$ cat src/rtl/pwm_generator.sv
// -----------------------------------------------------------------------------
// pwm_generator
//
// Responder end of the steering PWM handshake. It takes ratio/direction
// requests qualified by pwm_update and drives the motor PWM pin and the
// direction pin. A new ratio is applied only at a period boundary. A direction
// reversal while the bridge is driving inserts one full period of low output
// before the new direction is applied. This dead band protects the H-bridge.
//
// Parameters:
//   PRESCALE    clock cycles per PWM counter step (1..256); period = 255*PRESCALE
//   PRESCALE_W  width of the prescaler counter
//
// Ports:
//   clock          main clock
//   reset_n        asynchronous active-low reset
//   pwm_enable     0 forces the block to DISABLED
//   pwm_update     level request to apply pwm_ratio / pwm_direction
//   pwm_ratio      requested high time out of 255
//   pwm_direction  requested motor direction
//   pwm_done       one-cycle pulse: a requested ratio was loaded at a boundary
//   pwm_signal     PWM pin to the motor driver
//   dir_out        direction pin to the motor driver
//   period_start   one-cycle pulse following each period boundary (debug)
// -----------------------------------------------------------------------------
module pwm_generator #(
    parameter int unsigned PRESCALE   = 4,
    parameter int unsigned PRESCALE_W = 8
) (
    input  logic       clock,
    input  logic       reset_n,
    input  logic       pwm_enable,
    input  logic       pwm_update,
    input  logic [7:0] pwm_ratio,
    input  logic       pwm_direction,
    output logic       pwm_done,
    output logic       pwm_signal,
    output logic       dir_out,
    output logic       period_start
);

    typedef enum logic [1:0] {
        ST_DISABLED = 2'd0,
        ST_RUN      = 2'd1,
        ST_DEADBAND = 2'd2
    } state_e;

    localparam logic [PRESCALE_W-1:0] PRESCALE_LAST = PRESCALE_W'(PRESCALE - 1);
    localparam logic [7:0]            COUNT_LAST    = 8'd254;

    state_e                state_q, state_d;
    logic [PRESCALE_W-1:0] prescaler_q, prescaler_d;
    logic [7:0]            counter_q, counter_d;
    logic [7:0]            active_ratio_q, active_ratio_d;
    logic                  pending_q, pending_d;
    logic                  done_q, done_d;
    logic                  signal_q, signal_d;
    logic                  dir_q, dir_d;
    logic                  period_start_q, period_start_d;

    logic tick;
    logic boundary;
    logic load_req;

    assign tick     = (prescaler_q == PRESCALE_LAST);
    assign boundary = (state_q != ST_DISABLED) && tick && (counter_q == COUNT_LAST);
    // A request that arrives on the boundary cycle itself is still honoured.
    assign load_req = pending_q | pwm_update;

    always_comb begin
        // NOTE: every signal assigned here gets a default first, so no path
        // leaves one unassigned and no latch is inferred.
        state_d        = state_q;
        prescaler_d    = prescaler_q;
        counter_d      = counter_q;
        active_ratio_d = active_ratio_q;
        pending_d      = pending_q;
        done_d         = 1'b0;
        signal_d       = signal_q;
        dir_d          = dir_q;
        period_start_d = boundary;

        case (state_q)
            ST_DISABLED: begin
                // Everything held at zero. The direction pin keeps its last value.
                prescaler_d    = '0;
                counter_d      = '0;
                pending_d      = 1'b0;
                active_ratio_d = '0;
                signal_d       = 1'b0;
                if (pwm_enable) begin
                    state_d = ST_RUN;
                end
            end

            ST_RUN, ST_DEADBAND: begin
                if (tick) begin
                    prescaler_d = '0;
                    counter_d   = (counter_q == COUNT_LAST) ? 8'd0 : counter_q + 8'd1;
                end else begin
                    prescaler_d = prescaler_q + PRESCALE_W'(1);
                end

                // The ratio only changes at a boundary. The compare against the
                // current counter therefore never glitches mid-period.
                signal_d = (counter_q < active_ratio_q);

                if (pwm_update) begin
                    pending_d = 1'b1;
                end

                if (boundary) begin
                    if (state_q == ST_DEADBAND) begin
                        // Dead band served. Apply whatever is requested now,
                        // even if the direction has reverted meanwhile.
                        active_ratio_d = pwm_ratio;
                        dir_d          = pwm_direction;
                        pending_d      = 1'b0;
                        done_d         = 1'b1;
                        state_d        = ST_RUN;
                    end else if (load_req) begin
                        if ((pwm_direction == dir_q) || (active_ratio_q == 8'd0)) begin
                            active_ratio_d = pwm_ratio;
                            dir_d          = pwm_direction;
                            pending_d      = 1'b0;
                            done_d         = 1'b1;
                        end else begin
                            // Reversal while driving: hold the output low for a
                            // full period. Keep the request pending.
                            active_ratio_d = '0;
                            state_d        = ST_DEADBAND;
                        end
                    end
                end
            end

            default: begin
                state_d = ST_DISABLED;
            end
        endcase

        // Disable wins from any state. Pending requests are dropped silently.
        if (!pwm_enable) begin
            state_d        = ST_DISABLED;
            prescaler_d    = '0;
            counter_d      = '0;
            pending_d      = 1'b0;
            active_ratio_d = '0;
            signal_d       = 1'b0;
            done_d         = 1'b0;
        end
    end

    always_ff @(posedge clock or negedge reset_n) begin
        if (!reset_n) begin
            state_q        <= ST_DISABLED;
            prescaler_q    <= '0;
            counter_q      <= '0;
            active_ratio_q <= '0;
            pending_q      <= 1'b0;
            done_q         <= 1'b0;
            signal_q       <= 1'b0;
            dir_q          <= 1'b0;
            period_start_q <= 1'b0;
        end else begin
            // NOTE: non-blocking assignments, so every register samples the
            // pre-edge value of every other register.
            state_q        <= state_d;
            prescaler_q    <= prescaler_d;
            counter_q      <= counter_d;
            active_ratio_q <= active_ratio_d;
            pending_q      <= pending_d;
            done_q         <= done_d;
            signal_q       <= signal_d;
            dir_q          <= dir_d;
            period_start_q <= period_start_d;
        end
    end

    assign pwm_done     = done_q;
    assign pwm_signal   = signal_q;
    assign dir_out      = dir_q;
    assign period_start = period_start_q;

endmodule
$ cat config.mk
export PLATFORM = ihp-sg13g2
export DESIGN_NAME = pwm_generator
export DESIGN_NICKNAME = d
export VERILOG_FILES = /design/src/rtl/pwm_generator.sv
export SDC_FILE = /design/constraint.sdc
export NUM_CORES = 1
export LEC_CHECK = 0
export BUFFER_PORTS_ARGS = -buffer_cell sg13g2_buf_1
export CELL_PAD_IN_SITES_DETAIL_PLACEMENT = 1
export CELL_PAD_IN_SITES_GLOBAL_PLACEMENT = 1
export CORE_AREA = 20 20 108 111
export DETAILED_ROUTE_END_ITERATION = 10
export DIE_AREA = 0 0 128 131
export HOLD_SLACK_MARGIN = 0.05
export PLACE_DENSITY_LB_ADDON = 0.1
export SYNTH_ARGS = -nofsm -noshare
export SYNTH_HDL_FRONTEND = slang
export SYNTH_SLANG_ARGS = --single-unit
$ cat constraint.sdc
create_clock -name clock -period 1.15 [get_ports clock]
set_input_delay 0.0575 -clock clock [delete_from_list [all_inputs] [get_ports clock]]
set_output_delay 0.0575 -clock clock [all_outputs]
set_load 0.005 [all_outputs]
$ cat ihp-sg13g2_excerpts/config.mk
# From ihp-sg13g2/config.mk (excerpt)
# A value set with ?= is a default, which the design's own settings replace.
export DONT_USE_CELLS += \
sg13g2_lgcp_1 \
sg13g2_sighold \
sg13g2_slgcp_1 \
sg13g2_dfrbp_2
export MIN_ROUTING_LAYER    ?= Metal2
export MAX_ROUTING_LAYER    ?= Metal5
$ cat ihp-sg13g2_excerpts/tech.lef
# From ihp-sg13g2/lef/sg13g2_tech.lef (excerpt)
LAYER Metal1
  TYPE ROUTING ;
  DIRECTION HORIZONTAL ;
  PITCH 0.42 ;
  WIDTH 0.16 ;
END Metal1
LAYER Metal2
  TYPE ROUTING ;
  DIRECTION VERTICAL ;
  PITCH 0.48 ;
  WIDTH 0.20 ;
END Metal2
LAYER Metal3
  TYPE ROUTING ;
  DIRECTION HORIZONTAL ;
  PITCH 0.42 ;
  WIDTH 0.20 ;
END Metal3
LAYER Metal4
  TYPE ROUTING ;
  DIRECTION VERTICAL ;
  PITCH 0.48 ;
  WIDTH 0.20 ;
END Metal4
LAYER Metal5
  TYPE ROUTING ;
  DIRECTION HORIZONTAL ;
  PITCH 0.42 ;
  WIDTH 0.20 ;
END Metal5
# From ihp-sg13g2/lef/sg13g2_stdcell.lef (excerpt)
SITE CoreSite
  CLASS CORE ;
  SIZE 0.48 BY 3.78 ;
END CoreSite
$ cat ihp-sg13g2_excerpts/setRC.tcl
# From ihp-sg13g2/setRC.tcl (excerpt)
# kohm/um and pF/um, for estimates until the routed wires are extracted.
set_layer_rc -layer Metal2 -resistance 2.53519E-03 -capacitance 1.69121E-04
set_layer_rc -layer Metal3 -resistance 1.54329E-03 -capacitance 1.82832E-04
set_layer_rc -layer Metal4 -resistance 6.31424E-04 -capacitance 1.66454E-04
set_layer_rc -layer Metal5 -resistance 6.84051E-04 -capacitance 8.57431E-05
set_wire_rc -signal -resistance 2.07259E-03 -capacitance 1.73072E-04
set_wire_rc -clock -resistance 2.48603E-03 -capacitance 1.44812E-04
$ cat ihp-sg13g2_excerpts/cells.lib
/* Excerpt of the cell library that the flow read, with its values unchanged. Cells: for some kinds
   of gate, the type with the most instances after synthesis of the first run. Some cells of the
   worst setup path after synthesis of the first run are included. Some of that path's arcs have
   their delay table, in full. Everything else is left out. */
/* ihp-sg13g2/lib/sg13g2_stdcell_typ_1p20V_25C.lib */
library (sg13g2_stdcell_typ_1p20V_25C) {
  delay_model : table_lookup;
  capacitive_load_unit (1,pf);
  leakage_power_unit : "1pW";
  time_unit : "1ns";
  voltage_unit : "1V";
  input_threshold_pct_fall : 50;
  input_threshold_pct_rise : 50;
  nom_temperature : 25;
  nom_voltage : 1.2;
  output_threshold_pct_fall : 50;
  output_threshold_pct_rise : 50;
  slew_lower_threshold_pct_fall : 20;
  slew_lower_threshold_pct_rise : 20;
  slew_upper_threshold_pct_fall : 80;
  slew_upper_threshold_pct_rise : 80;
  operating_conditions (sg13g2_stdcell_typ_1p20V_25C) {
    process : 1;
    temperature : 25;
    voltage : 1.2;
  }
  lu_table_template (TIMING_DELAY_7x7ds1) {
    variable_1 : input_net_transition;
    variable_2 : total_output_net_capacitance;
  }
  cell (sg13g2_dfrbpq_1) {
    area : 48.9888;
    cell_leakage_power : 510.516;
    pin (Q) {
      direction : "output";
      function : "IQ";
      timing () {
        related_pin : "CLK";
        timing_sense : non_unate;
        timing_type : rising_edge;
        cell_fall (TIMING_DELAY_7x7ds1) {
          index_1 ("0.0186, 0.0966, 0.174, 0.3294, 0.6408, 1.263, 2.5074");
          index_2 ("0.001, 0.0234, 0.039, 0.0648, 0.108, 0.18, 0.3");
          values ( \
            "0.154285, 0.209118, 0.243731, 0.300859, 0.396453, 0.555453, 0.820278", \
            "0.191894, 0.246853, 0.281603, 0.338701, 0.434144, 0.593605, 0.857955", \
            "0.217177, 0.272107, 0.306819, 0.363899, 0.459339, 0.618299, 0.883161", \
            "0.253708, 0.308658, 0.343414, 0.400468, 0.495945, 0.654813, 0.919667", \
            "0.304544, 0.359502, 0.394272, 0.451322, 0.546755, 0.705678, 0.97054", \
            "0.373717, 0.428682, 0.463415, 0.520528, 0.615938, 0.774976, 1.03977", \
            "0.460282, 0.51517, 0.549932, 0.607023, 0.702482, 0.861511, 1.12629" \
          );
        }
      }
    }
    pin (CLK) {
      direction : "input";
      capacitance : 0.00276968;
      rise_capacitance : 0.00296935;
      fall_capacitance : 0.00253673;
    }
    pin (D) {
      direction : "input";
      capacitance : 0.00141962;
      rise_capacitance : 0.00140953;
      fall_capacitance : 0.00142972;
    }
    pin (RESET_B) {
      direction : "input";
      capacitance : 0.00508666;
      rise_capacitance : 0.00509659;
      fall_capacitance : 0.00507838;
    }
    ff (IQ,IQN) {
      clear : "RESET_B'";
      clocked_on : "CLK";
      next_state : "D";
    }
  }
  cell (sg13g2_inv_1) {
    area : 5.4432;
    cell_leakage_power : 63.0032;
    pin (Y) {
      direction : "output";
      function : "!(A)";
    }
    pin (A) {
      direction : "input";
      capacitance : 0.00286745;
      rise_capacitance : 0.0029192;
      fall_capacitance : 0.00281571;
    }
  }
  cell (sg13g2_nand2b_1) {
    area : 9.072;
    pin (Y) {
      direction : "output";
      function : "!(!A_N*B)";
      timing () {
        related_pin : "A_N";
        timing_sense : positive_unate;
        timing_type : combinational;
        cell_rise (TIMING_DELAY_7x7ds1) {
          index_1 ("0.0186, 0.0966, 0.174, 0.3294, 0.6408, 1.263, 2.5074");
          index_2 ("0.001, 0.0234, 0.039, 0.0648, 0.108, 0.18, 0.3");
          values ( \
            "0.0520899, 0.117563, 0.161084, 0.23316, 0.35317, 0.5536, 0.887144", \
            "0.0854411, 0.151485, 0.195193, 0.267197, 0.387421, 0.587662, 0.921631", \
            "0.106475, 0.173123, 0.216762, 0.288729, 0.409, 0.609352, 0.943071", \
            "0.136113, 0.205001, 0.248552, 0.320037, 0.440378, 0.640785, 0.97438", \
            "0.176159, 0.251246, 0.294552, 0.365985, 0.48575, 0.68581, 1.01954", \
            "0.230913, 0.318409, 0.361631, 0.432675, 0.552261, 0.75204, 1.08467", \
            "0.301708, 0.409804, 0.456663, 0.529058, 0.649462, 0.848381, 1.18183" \
          );
        }
      }
    }
    pin (A_N) {
      direction : "input";
      capacitance : 0.00224218;
      rise_capacitance : 0.0022721;
      fall_capacitance : 0.00221226;
    }
    pin (B) {
      direction : "input";
      capacitance : 0.00302537;
      rise_capacitance : 0.00314371;
      fall_capacitance : 0.00290704;
    }
  }
  cell (sg13g2_nor2_1) {
    area : 7.2576;
    cell_leakage_power : 82.9235;
    pin (Y) {
      direction : "output";
      function : "!(A+B)";
    }
    pin (A) {
      direction : "input";
      capacitance : 0.00304068;
      rise_capacitance : 0.00301218;
      fall_capacitance : 0.00306918;
    }
    pin (B) {
      direction : "input";
      capacitance : 0.00291906;
      rise_capacitance : 0.00299277;
      fall_capacitance : 0.00284534;
    }
  }
  cell (sg13g2_nor3_2) {
    area : 16.3296;
    pin (Y) {
      direction : "output";
      function : "!(A+B+C)";
      timing () {
        related_pin : "B";
        timing_sense : negative_unate;
        timing_type : combinational;
        cell_rise (TIMING_DELAY_7x7ds1) {
          index_1 ("0.0186, 0.0966, 0.174, 0.3294, 0.6408, 1.263, 2.5074");
          index_2 ("0.001, 0.0468, 0.078, 0.1296, 0.216, 0.36, 0.6");
          values ( \
            "0.0646975, 0.269395, 0.406645, 0.633352, 1.01275, 1.64505, 2.69874", \
            "0.0892436, 0.298488, 0.43628, 0.663492, 1.04352, 1.67575, 2.72967", \
            "0.103805, 0.324675, 0.46273, 0.689967, 1.07028, 1.70316, 2.75697", \
            "0.121817, 0.374676, 0.516109, 0.744561, 1.12484, 1.75806, 2.81241", \
            "0.144463, 0.459076, 0.61494, 0.853322, 1.23753, 1.87139, 2.92623", \
            "0.178861, 0.584793, 0.771326, 1.04058, 1.44919, 2.09473, 3.1501", \
            "0.233236, 0.762208, 1.00207, 1.33103, 1.8054, 2.50736, 3.5984" \
          );
        }
      }
    }
    pin (A) {
      direction : "input";
      capacitance : 0.00575969;
      rise_capacitance : 0.00569391;
      fall_capacitance : 0.00582547;
    }
    pin (B) {
      direction : "input";
      capacitance : 0.0057518;
      rise_capacitance : 0.00575015;
      fall_capacitance : 0.00575344;
    }
    pin (C) {
      direction : "input";
      capacitance : 0.00557185;
      rise_capacitance : 0.00574315;
      fall_capacitance : 0.00540054;
    }
  }
  cell (sg13g2_o21ai_1) {
    area : 9.072;
    cell_leakage_power : 126.64;
    pin (Y) {
      direction : "output";
      function : "!((A1+A2)*B1)";
    }
    pin (A1) {
      direction : "input";
      capacitance : 0.00337155;
      rise_capacitance : 0.00346418;
      fall_capacitance : 0.00327892;
    }
    pin (A2) {
      direction : "input";
      capacitance : 0.0033406;
      rise_capacitance : 0.00352754;
      fall_capacitance : 0.00315366;
    }
    pin (B1) {
      direction : "input";
      capacitance : 0.00320963;
      rise_capacitance : 0.00329962;
      fall_capacitance : 0.00311964;
    }
  }
}
# Cells and area after synthesis of the first run, for the excerpt's cell types
# synth_cell_usage
lib_cell,n,area_um2
o21ai_1,44,399.2
dfrbpq_1,31,1518.7
nor2_1,18,130.6
inv_1,17,92.5
nand2b_1,12,108.9
nor3_2,1,16.3
other types (22),85,863.4
total,208,3129.6

# Slew, load and delay along the worst setup path after synthesis of the first run
# No wires, ideal clock.
# synth_path_start
kind,register to register
launch_clk_at_ns,0.0000
# synth_arcs
lib_cell,arc,edges,in_slew_ns,fanout,load_pF,arc_delay_ns
dfrbpq_1,CLK to Q,rise to fall,0.0000,5,0.0144,0.1780
or4_1,A to X,fall to fall,0.0528,3,0.0146,0.2504
nor3_2,B to Y,fall to rise,0.0789,7,0.0205,0.1722
nand4_1,A to Y,rise to fall,0.1751,4,0.0124,0.2041
nor4_1,C to Y,fall to rise,0.1864,1,0.0023,0.1563
nand2b_1,A_N to Y,rise to rise,0.1190,1,0.0014,0.0927
# synth_path_end
arrival_time_ns,1.0537
required_ns,1.0319
setup_slack_ns,-0.0218

==> results of run 1 <==
==> state kept, by name (all words and copies together) (netlist names) <==
name and flops:
active_ratio_q 8, counter_q 8, dir_out 1, pending_q 1, period_start 1, prescaler_q 8
pwm_done 1, pwm_signal 1, state_q 2
==> cell type report <==
class                           count  area share, %
Clock buffer                        9           3.25
Multi-Input combinational cell    155           38.4
Sequential cell                    31           37.8
Inverter                           17           2.30
Clock inverter                      1          0.135
Timing Repair Buffer               83           18.1
==> cell usage in the layout, fill, tap and decap left out, types with 2 or more instances in the layout <==
cell           Yosys  routed
nand4_1            4       4
nand2b_1          12      11
nand3_1            7       7
dfrbpq_1          31      31
buf_4              0      11
a21oi_1            9       7
nor4_1             6       4
a221oi_1           3       3
nor2b_1            5       5
nor4_2             1       3
o21ai_1           44      44
dlygate4sd3_1      0       9
a21o_1             7       5
xnor2_1            2       2
nand2_1           16      16
nor3_1             4       3
or2_1              2       2
a21o_2             0       2
a22oi_1            6       6
nor2_2             0       4
buf_1              3      63
buf_2              2       8
a21oi_2            0       2
inv_1             17      18
nor2_1            18      14
nor3_2             1       2
==> logic make-up after synthesis <==
| group | share of synthesized area, % |
|---|---|
| and+or+nand+nor | 23.6 |
| AOI/OAI and AO/OA | 21.7 |
| DFF | 48.5 |
| buffers and inverters | 4.23 |
| xor gates and xnor gates | 1.39 |
| muxes | 0.580 |
==> routing by layer <==
| layer | wire length, um | vias up | share of wire [%] | track usage, % |
|---|---|---|---|---|
| Metal2 | 3940 | 882 | 54 | 16.2 |
| Metal5 | 0 | - | 0 | 0 |
| Metal3 | 3080 | 49 | 42 | 9.20 |
| Metal4 | 335 | 0 | 4.6 | 0 |
| Metal1 | - | 939 | - | - |
==> worst reg2reg max path, delay by kind of cell (launching register included) <==
family                 cells  stage delay (ns)
AND/OR/NAND/NOR            2             0.40
flip-flops                 1             0.18
AO/OA/AOI/OAI              3             0.25
buffers and inverters      2             0.24
==> power groups by stage <==
stage | Combinational (mW) | Sequential (mW) | Clock (mW)
finish | 0.114 | 1.46 | 0.538
global route | 0.127 | 1.46 | 0.612
CTS | 0.108 | 1.46 | 0.557
detailed placement | 0.0876 | 1.48 | 0
global placement | 0.0845 | 1.48 | 0
floorplan | 0.0367 | 1.48 | 0
==> what timing repair did <==
item | 4_1_cts | 5_1_grt
hold endpoints to repair | 8 | 1
setup endpoints to repair | 20 | 25
gates resized for setup | 5 | 16
setup buffers | 7 | 9
hold buffers | 8 | 1
pin swaps | 4 | 7
==> through the flow <==
stage | utilization [%] | setup slack (ns) | cell area, um^2 | hold WS [ns]
final | 52.6 | -0.0375 | 4020 | 0.0664
after floorplan | - | 0.00248 | 3130 | 0.155
after global routing | 52.6 | -0.168 | 4020 | 0.0513
after CTS | 50.7 | -0.0534 | 3880 | 0.0501
after detailed placement | 46.4 | -0.0875 | 3540 | 0.233
after global placement | 46.4 | -0.0374 | 3540 | 0.228
==> worst paths after layout <==
path | from | end | slack, ns | depth (start not counted)
min | pwm_update | pending_q | 0.07 | 3
max reg2reg | prescaler_q[2] | active_ratio_q[4] | -0.04 | 7
max | prescaler_q[2] | active_ratio_q[4] | -0.04 | 7
min in group asynchronous | reset_n | counter_q[4] | 0.19 | 1
min reg2reg | active_ratio_q[1] | active_ratio_q[1] | 0.32 | 2
max in group asynchronous | reset_n | prescaler_q[7] | 0.66 | 2
==> flow_summary.yaml, run 1 <==
yosys:
  synth_common_cells: "o21ai_1, dfrbpq_1, nor2_1"
  ys_types: 28
  synth_area_leaders: "dfrbpq_1, o21ai_1, nor2_1"
  synth.most_common_cell: "o21ai_1"
  postSynthCellCount: 208
  ys_ff_latch: 31
  synth_fp_nets: 221
  avgSynthCellArea_um2: 15.0
  syn_area_um2: 3130
  synth_ff_type: "dfrbpq_1"
  synth_largest_area_cell: "dfrbpq_1"
  synth_top_area_share_pct: 48.5
  yosys_warnings: 1
  synth-seq-area-share_pct: 48.5
status:
  outcome: "finished, violations left"
  violations: "setup timing"
worst_setup_path:
  worst-path-max-fanout: 8
  critPathLaunchType: "register"
  cp_top_family: "simple AND/OR/NAND/NOR gates"
  critPathSlowestCell: "nor4_2"
  crit_top_cell: "o21ai_1"
  path_class: "register to register"
  required_ns: 1.25
  crit_buf_inv: 2
  cp.arrival_ns: 1.28
  max_stage_delay_ns: 0.21
  crit_chain: "nand3b_1, nor4_2, buf_1, a21oi_2, buf_4, o21ai_1, o21ai_1"
  crit_path_end_kind: "register"
placed_design:
  port_buffers: 16
  gp_congestion: 0.492
  dp.cells: 263
  hpwl_um: 5360
global_route:
  grt-ovfl-total: 0
  grt_pass1_wl_um: 11600
  grt_pass1_vias: 1871
  antenna_found_initial: 0
  grt_max_degree: 9
  grt_usage_pct: 6.17
cells_and_area:
  drive_gt1_share_pct: 12.2
  area_growth_pct: 28.5
  fillCellCount: 549
  regArea_um2: 1520
  n_antenna_cell: 0
  layout.cells.non_filler: 296
  multi_input_area_um2: 1540
  layout.nets: 310
sta:
  drv_fanout: 0
  fin_crit_sh_pct: 103
  setup_viol: 12
  setup-tns-final_ns: -0.175
  hold_viol_final: 0
  slew_violations: 0
  period_minus_slack_ns: 1.19
  setup_slack_ns: -0.0375
  fmax_mhz: 842
  rsz0062_at_grt: "true"
  fin_skew_ns: 0.00370
  worst_slew_pin_slew_ns: 0.247
  relSlewSlack_pct: 90.1
clock_network:
  insertion_delay_ns: 0.22
  clkSinkCount: 31
  clk_pin_slew_ns: 0.04
  cts_tree: "done"
  clockBufferDepth: 2
  htree_levels: 3
  cts_root_buf: "buf_4"
  numCtsBuffers: 9
floorplan:
  chipHeight_um: 131
  die_area_um2: 16800
  rows: 23
  tapCellCount: 0
  core_um2: 7640
  start_util_pct: 41.0
  pin_count: 17
  die_x_um: 128
job:
  maxCapViolations: 0
pwr:
  p_sw_mw: 0.317
  seq_power_share_pct: 69.2
  ir_drop_mv: 4.30
  pwr-share-comb_pct: 5.4
  sw_frac_of_total_pct: 15.0
  intPower_mw: 1.80
  clkPwrFrac_pct: 25.4
  power.total_mw: 2.12
  powerDensity_nw_per_um2: 527
  total_leakage_power_nw: 212
detailed_routing:
  route.detailed.drc: 0
  ant_nets: 0
  wirelength_um: 7350
  wire_per_inst_um: 24.8
  dr.pass1.iters: 4
  drtIter0Drc: 90
  viasPerCell: 6.32
  num_vias: 1870
hold_path:
  hold_path.class: "input pin to register"
(Power assumes the default switching activity.)
==> run 2: changes to the inputs <==
- MAX_ROUTING_LAYER: not set -> Metal4
- PLACE_DENSITY: not set -> 0.79
- PLACE_DENSITY_LB_ADDON: 0.1 -> not set
- SLEW_MARGIN: not set -> 20
==> flow_summary.yaml, run 2 (same netlist as run 1, synthesis figures left out) <==
detailed_routing:
  wl_metal3_um: 3100
  route.detailed.drc: 0
  wirelength_um: 7830
  num_vias: 1890
  drtIter0Drc: 98
  wire_per_inst_um: 25.2
  drt-metal2-wl_um: 4330
  ant_nets: 0
  dr.pass1.iters: 4
  routed-wl-metal4_um: 397
  viasPerCell: 6.10
  top_layer_used: "Metal4"
floorplan:
  die_x_um: 128
  start_util_pct: 41.0
  tapCellCount: 0
  die_area_um2: 16800
  chipHeight_um: 131
  rows: 23
  pin_count: 17
  core_um2: 7640
pwr:
  ir_drop_mv: 5.46
  power.total_mw: 2.15
  pwr-share-comb_pct: 6.1
  clkPwrFrac_pct: 25.8
  seq_power_share_pct: 68.1
  powerDensity_nw_per_um2: 512
  total_leakage_power_nw: 203
  p_sw_mw: 0.340
  intPower_mw: 1.81
  sw_frac_of_total_pct: 15.8
worst_setup_path:
  path_class: "register to register"
  crit_path_end_kind: "register"
  cp.arrival_ns: 1.36
  critPathLaunchType: "register"
  worst-path-max-fanout: 4
  required_ns: 1.27
clock_network:
  insertion_delay_ns: 0.23
  clkSinkCount: 31
  cts_tree: "done"
  clk_pin_slew_ns: 0.04
  numCtsBuffers: 9
  cts_root_buf: "buf_4"
  htree_levels: 3
  clockBufferDepth: 2
job:
  maxCapViolations: 0
status:
  violations: "setup timing"
  outcome: "finished, violations left"
placed_design:
  gp_congestion: 0.610
  port_buffers: 16
  dp_slack_ns: -0.0953
  place_area_um2: 3610
  hpwl_um: 5250
  dp.cells: 271
sta:
  drv_fanout: 0
  relSlewSlack_pct: 90.4
  setup_viol: 20
  slew_violations: 0
  fin_crit_sh_pct: 108
  fmax_mhz: 805
  fin_skew_ns: 0.00558
  rsz0062_at_grt: "true"
  worst_slew_pin_slew_ns: 0.241
  hold_viol_final: 0
  setup_slack_ns: -0.0918
  period_minus_slack_ns: 1.24
  hold_ws_ns: 0.128
  setup-tns-final_ns: -1.27
cells_and_area:
  layout.nets: 324
  area_growth_pct: 34.3
  layout.cells.non_filler: 310
  top_regs: "active_ratio_q x8, counter_q x8, prescaler_q x8"
  final_cell_mix: "buf_1, o21ai_1, dfrbpq_1"
  fin_util_pct: 55.0
  n_antenna_cell: 0
  final_common_cell: "buf_1"
  finalInstanceArea_um2: 4200
  drive_gt1_share_pct: 15.5
global_route:
  antenna_found_initial: 0
  grt_pass1_wl_um: 12000
  grt_pass1_vias: 1976
  grt_usage_pct: 8.80
  grt-ovfl-total: 0
  grt_max_degree: 9
hold_path:
  hold_path.class: "input pin to register"
[run 2: cell types whose count changed in the layout (fill, tap and decap cells not counted), sizes merged]
cell,previous run,this run
buf,83,96
dlygate4sd3,9,10
[run 2: final cells by class]
| type | instances | area (um^2) |
|---|---|---|
| Clock buffer | 9 | 131 |
| Fill cell | 551 | 3430 |
| Clock inverter | 1 | 5.44 |
| Multi-Input combinational cell | 155 | 1560 |
| Sequential cell | 31 | 1520 |
| Inverter | 17 | 92.5 |
| Timing Repair Buffer | 97 | 893 |
[run 2: routing by layer]
metal / vias to the layer above / GRT usage [%]
Metal4: 0 / 0.546
Metal3: 55 / 9.14
Metal1: 967 / -
Metal5: - / -
Metal2: 868 / 16.6
[run 2: timing repair]
item	in CTS	in global routing
setup buffers	12	10
endpoints found under the setup margin	20	28
gates resized for setup	9	24
pin swaps	11	13
hold buffers	10	0
cloned	0	0
hold endpoints to repair	10	0
[run 2: final timing paths]
path | cells past startpoint | to | start | slack (ns)
max in group asynchronous | 2 | prescaler_q[6] | reset_n | 0.68
setup reg to reg | 7 | counter_q[5] | prescaler_q[4] | -0.09
hold reg to reg | 2 | pending_q | pending_q | 0.32
min in group asynchronous | 1 | active_ratio_q[1] | reset_n | 0.15
setup / recovery | 7 | counter_q[5] | prescaler_q[4] | -0.09
hold / removal | 4 | state_q[1] | pwm_enable | 0.13
[run 2: power by group through the flow]
stage / clock network (mW) / logic, mW / registers, mW
floorplan: 0 / 0.0367 / 1.48
global placement: 0 / 0.0875 / 1.48
detailed placement: 0 / 0.0899 / 1.48
CTS: 0.558 / 0.113 / 1.46
global route: 0.613 / 0.143 / 1.47
finish: 0.556 / 0.131 / 1.47
[run 2: worst max-delay path: stages, from the launching register on]
cell and delay (ns):
dfrbpq_1 0.18, or4_1 0.24, buf_2 0.10, nor3_2 0.14, buf_2 0.13, nand3_1 0.10, a21o_1 0.14, a21o_1 0.11
==> run 3: changes to the inputs <==
- ABC_AREA: not set -> 1
- CORE_AREA: 20 20 108 111 -> 20 20 110 113
- DIE_AREA: 0 0 128 131 -> 0 0 130 133
- PLACE_DENSITY: 0.79 -> 0.8
==> flow_summary.yaml, run 3 <==
status:
  outcome: "finished, violations left"
  violations: "setup timing"
global_route:
  grt_max_degree: 9
  antenna_found_initial: 0
  grt_pass1_vias: 1843
  grt-ovfl-total: 0
  grt_usage_pct: 8.17
  grt_pass1_wl_um: 11200
yosys:
  postSynthCellCount: 246
  syn_area_um2: 3250
  avgSynthCellArea_um2: 13.2
  synth_area_leaders: "dfrbpq_1, nand2_1, nor2_1"
  synth.most_common_cell: "nand2_1"
  synth_common_cells: "nand2_1, nor2_1, inv_1"
  ys_ff_latch: 31
  synth_fp_nets: 259
  synth-seq-area-share_pct: 46.8
  ys_types: 24
  yosys_warnings: 1
  synth_ff_type: "dfrbpq_1"
  synth_top_area_share_pct: 46.8
  synth_largest_area_cell: "dfrbpq_1"
sta:
  period_minus_slack_ns: 1.16
  fmax_mhz: 865
  fin_skew_ns: 0.00669
  worst_slew_pin_slew_ns: 0.259
  drv_fanout: 0
  rsz0062_at_grt: "true"
  slew_violations: 0
  hold_viol_final: 0
  relSlewSlack_pct: 89.7
  setup_viol: 5
  setup_slack_ns: -0.00613
  fin_crit_sh_pct: 101
clock_network:
  cts_root_buf: "buf_4"
  cts_tree: "done"
  insertion_delay_ns: 0.23
  clockBufferDepth: 2
  clkSinkCount: 31
  htree_levels: 3
  numCtsBuffers: 9
  clk_pin_slew_ns: 0.04
job:
  maxCapViolations: 0
detailed_routing:
  drt-metal2-wl_um: 4190
  dr.pass1.iters: 4
  route.detailed.drc: 0
  num_vias: 1759
  wire_per_inst_um: 22.8
  wirelength_um: 7100
  viasPerCell: 5.64
  routed-wl-metal4_um: 73
  drtIter0Drc: 51
  ant_nets: 0
  wl_metal3_um: 2840
floorplan:
  core_um2: 7800
  tapCellCount: 0
  die_area_um2: 17300
  chipHeight_um: 133
  rows: 23
  start_util_pct: 41.6
  pin_count: 17
  die_x_um: 130
pwr:
  powerDensity_nw_per_um2: 975
  pwr-share-comb_pct: 34.6
  sw_frac_of_total_pct: 31.7
  p_sw_mw: 1.21
  total_leakage_power_nw: 224
  clkPwrFrac_pct: 14.6
  ir_drop_mv: 13.9
  seq_power_share_pct: 50.8
  intPower_mw: 2.61
hold_path:
  whs_path_depth: 5
  hold_path.class: "input pin to register"
cells_and_area:
  finalInstanceArea_um2: 3920
  n_antenna_cell: 0
  area_growth_pct: 20.6
  top_regs: "active_ratio_q x8, counter_q x8, prescaler_q x8"
  layout.nets: 326
  drive_gt1_share_pct: 19.9
  layout.cells.non_filler: 312
  final_common_cell: "buf_1"
  final_cell_mix: "buf_1, nand2_1, inv_1"
worst_setup_path:
  worst-path-max-fanout: 8
  critPathLaunchType: "register"
  required_ns: 1.26
  r2r_cells: 10
  cp.arrival_ns: 1.27
  crit_path_end_kind: "register"
  path_class: "register to register"
placed_design:
  gp_congestion: 0.581
  dp.cells: 287
  hpwl_um: 5280
  port_buffers: 16
  place_area_um2: 3550
-- run 3: cell types whose count changed after synthesis, moves of 10 or more --
cell / before / now
nand2_1: 16 / 56
nor2_1: 18 / 38
inv_1: 17 / 36
nand3_1: 7 / 18
nand2b_1: 12 / 2
o21ai_1: 44 / 9
-- run 3: final cells by class --
| type | instances | area [um^2] |
|---|---|---|
| Clock buffer | 9 | 131 |
| Multi-Input combinational cell | 171 | 1530 |
| Clock inverter | 1 | 5.44 |
| Fill cell | 598 | 3890 |
| Sequential cell | 31 | 1530 |
| Inverter | 40 | 229 |
| Timing Repair Buffer | 60 | 490 |
-- run 3: worst max-delay path, stage by stage (launching register included) --
cell	delay, ns
dfrbpq_2	0.19
nand2_2	0.06
nand2b_2	0.11
nor2_2	0.07
nand3_1	0.14
buf_1	0.12
nand2_2	0.04
nand3_1	0.10
buf_8	0.12
nand2_2	0.04
nand2_2	0.04
-- run 3: timing repair --
action,4_1_cts,5_1_grt
endpoints found under the setup margin,9,19
hold endpoints to repair,1,0
hold buffers,1,0
resized for setup,1,30
setup buffers,5,10
pin swaps,4,11
-- run 3: path summary, 6_finish.rpt --
| kind | start | end | slack (ns) |
|---|---|---|---|
| min in group asynchronous | reset_n | active_ratio_q[1] | 0.19 |
| hold / removal | pwm_ratio[2] | active_ratio_q[2] | 0.07 |
| setup / recovery | counter_q[4] | active_ratio_q[0] | -0.006 |
| max in group asynchronous | reset_n | counter_q[5] | 0.64 |
| hold reg to reg | pwm_signal | pwm_signal | 0.30 |
| setup reg to reg | counter_q[4] | active_ratio_q[0] | -0.006 |
-- run 3: stage by stage --
stage	utilization, %	TNS (ns)	power [mW]	setup WS, ns	hold WS [ns]
floorplan	-	0	2.70	0.146	0.155
global placement	45.4	0	3.04	0.00223	0.284
detailed placement	45.4	-0.0853	3.08	-0.0305	0.281
CTS	48.1	0	3.69	0.0127	0.0633
global route	50.2	-0.892	4.06	-0.0916	0.0659
finish	50.2	-0.0190	3.82	-0.00613	0.0718
-- run 3: power groups by stage --
stage | Combinational (mW) | Sequential, mW | Clock, mW
floorplan | 0.791 | 1.91 | 0
CTS | 1.19 | 1.93 | 0.566
global placement | 1.10 | 1.94 | 0
global route | 1.48 | 1.96 | 0.615
detailed placement | 1.14 | 1.94 | 0
finish | 1.32 | 1.94 | 0.558
-- run 3: logic make-up after synthesis --
group           share of synthesized area, %
flops                                   46.8
compound gates                          9.44
xor+xnor                                1.34
buf+inv                                 8.10
simple gates                            34.4
-- run 3: routing by layer --
| layer | global-route usage (%) | share of wire (%) | up-vias |
|---|---|---|---|
| Metal1 | - | - | 937 |
| Metal2 | 15.3 | 59 | 810 |
| Metal3 | 8.90 | 40 | 12 |
| Metal4 | 0.0831 | 1.0 | 0 |
| Metal5 | - | 0 | - |
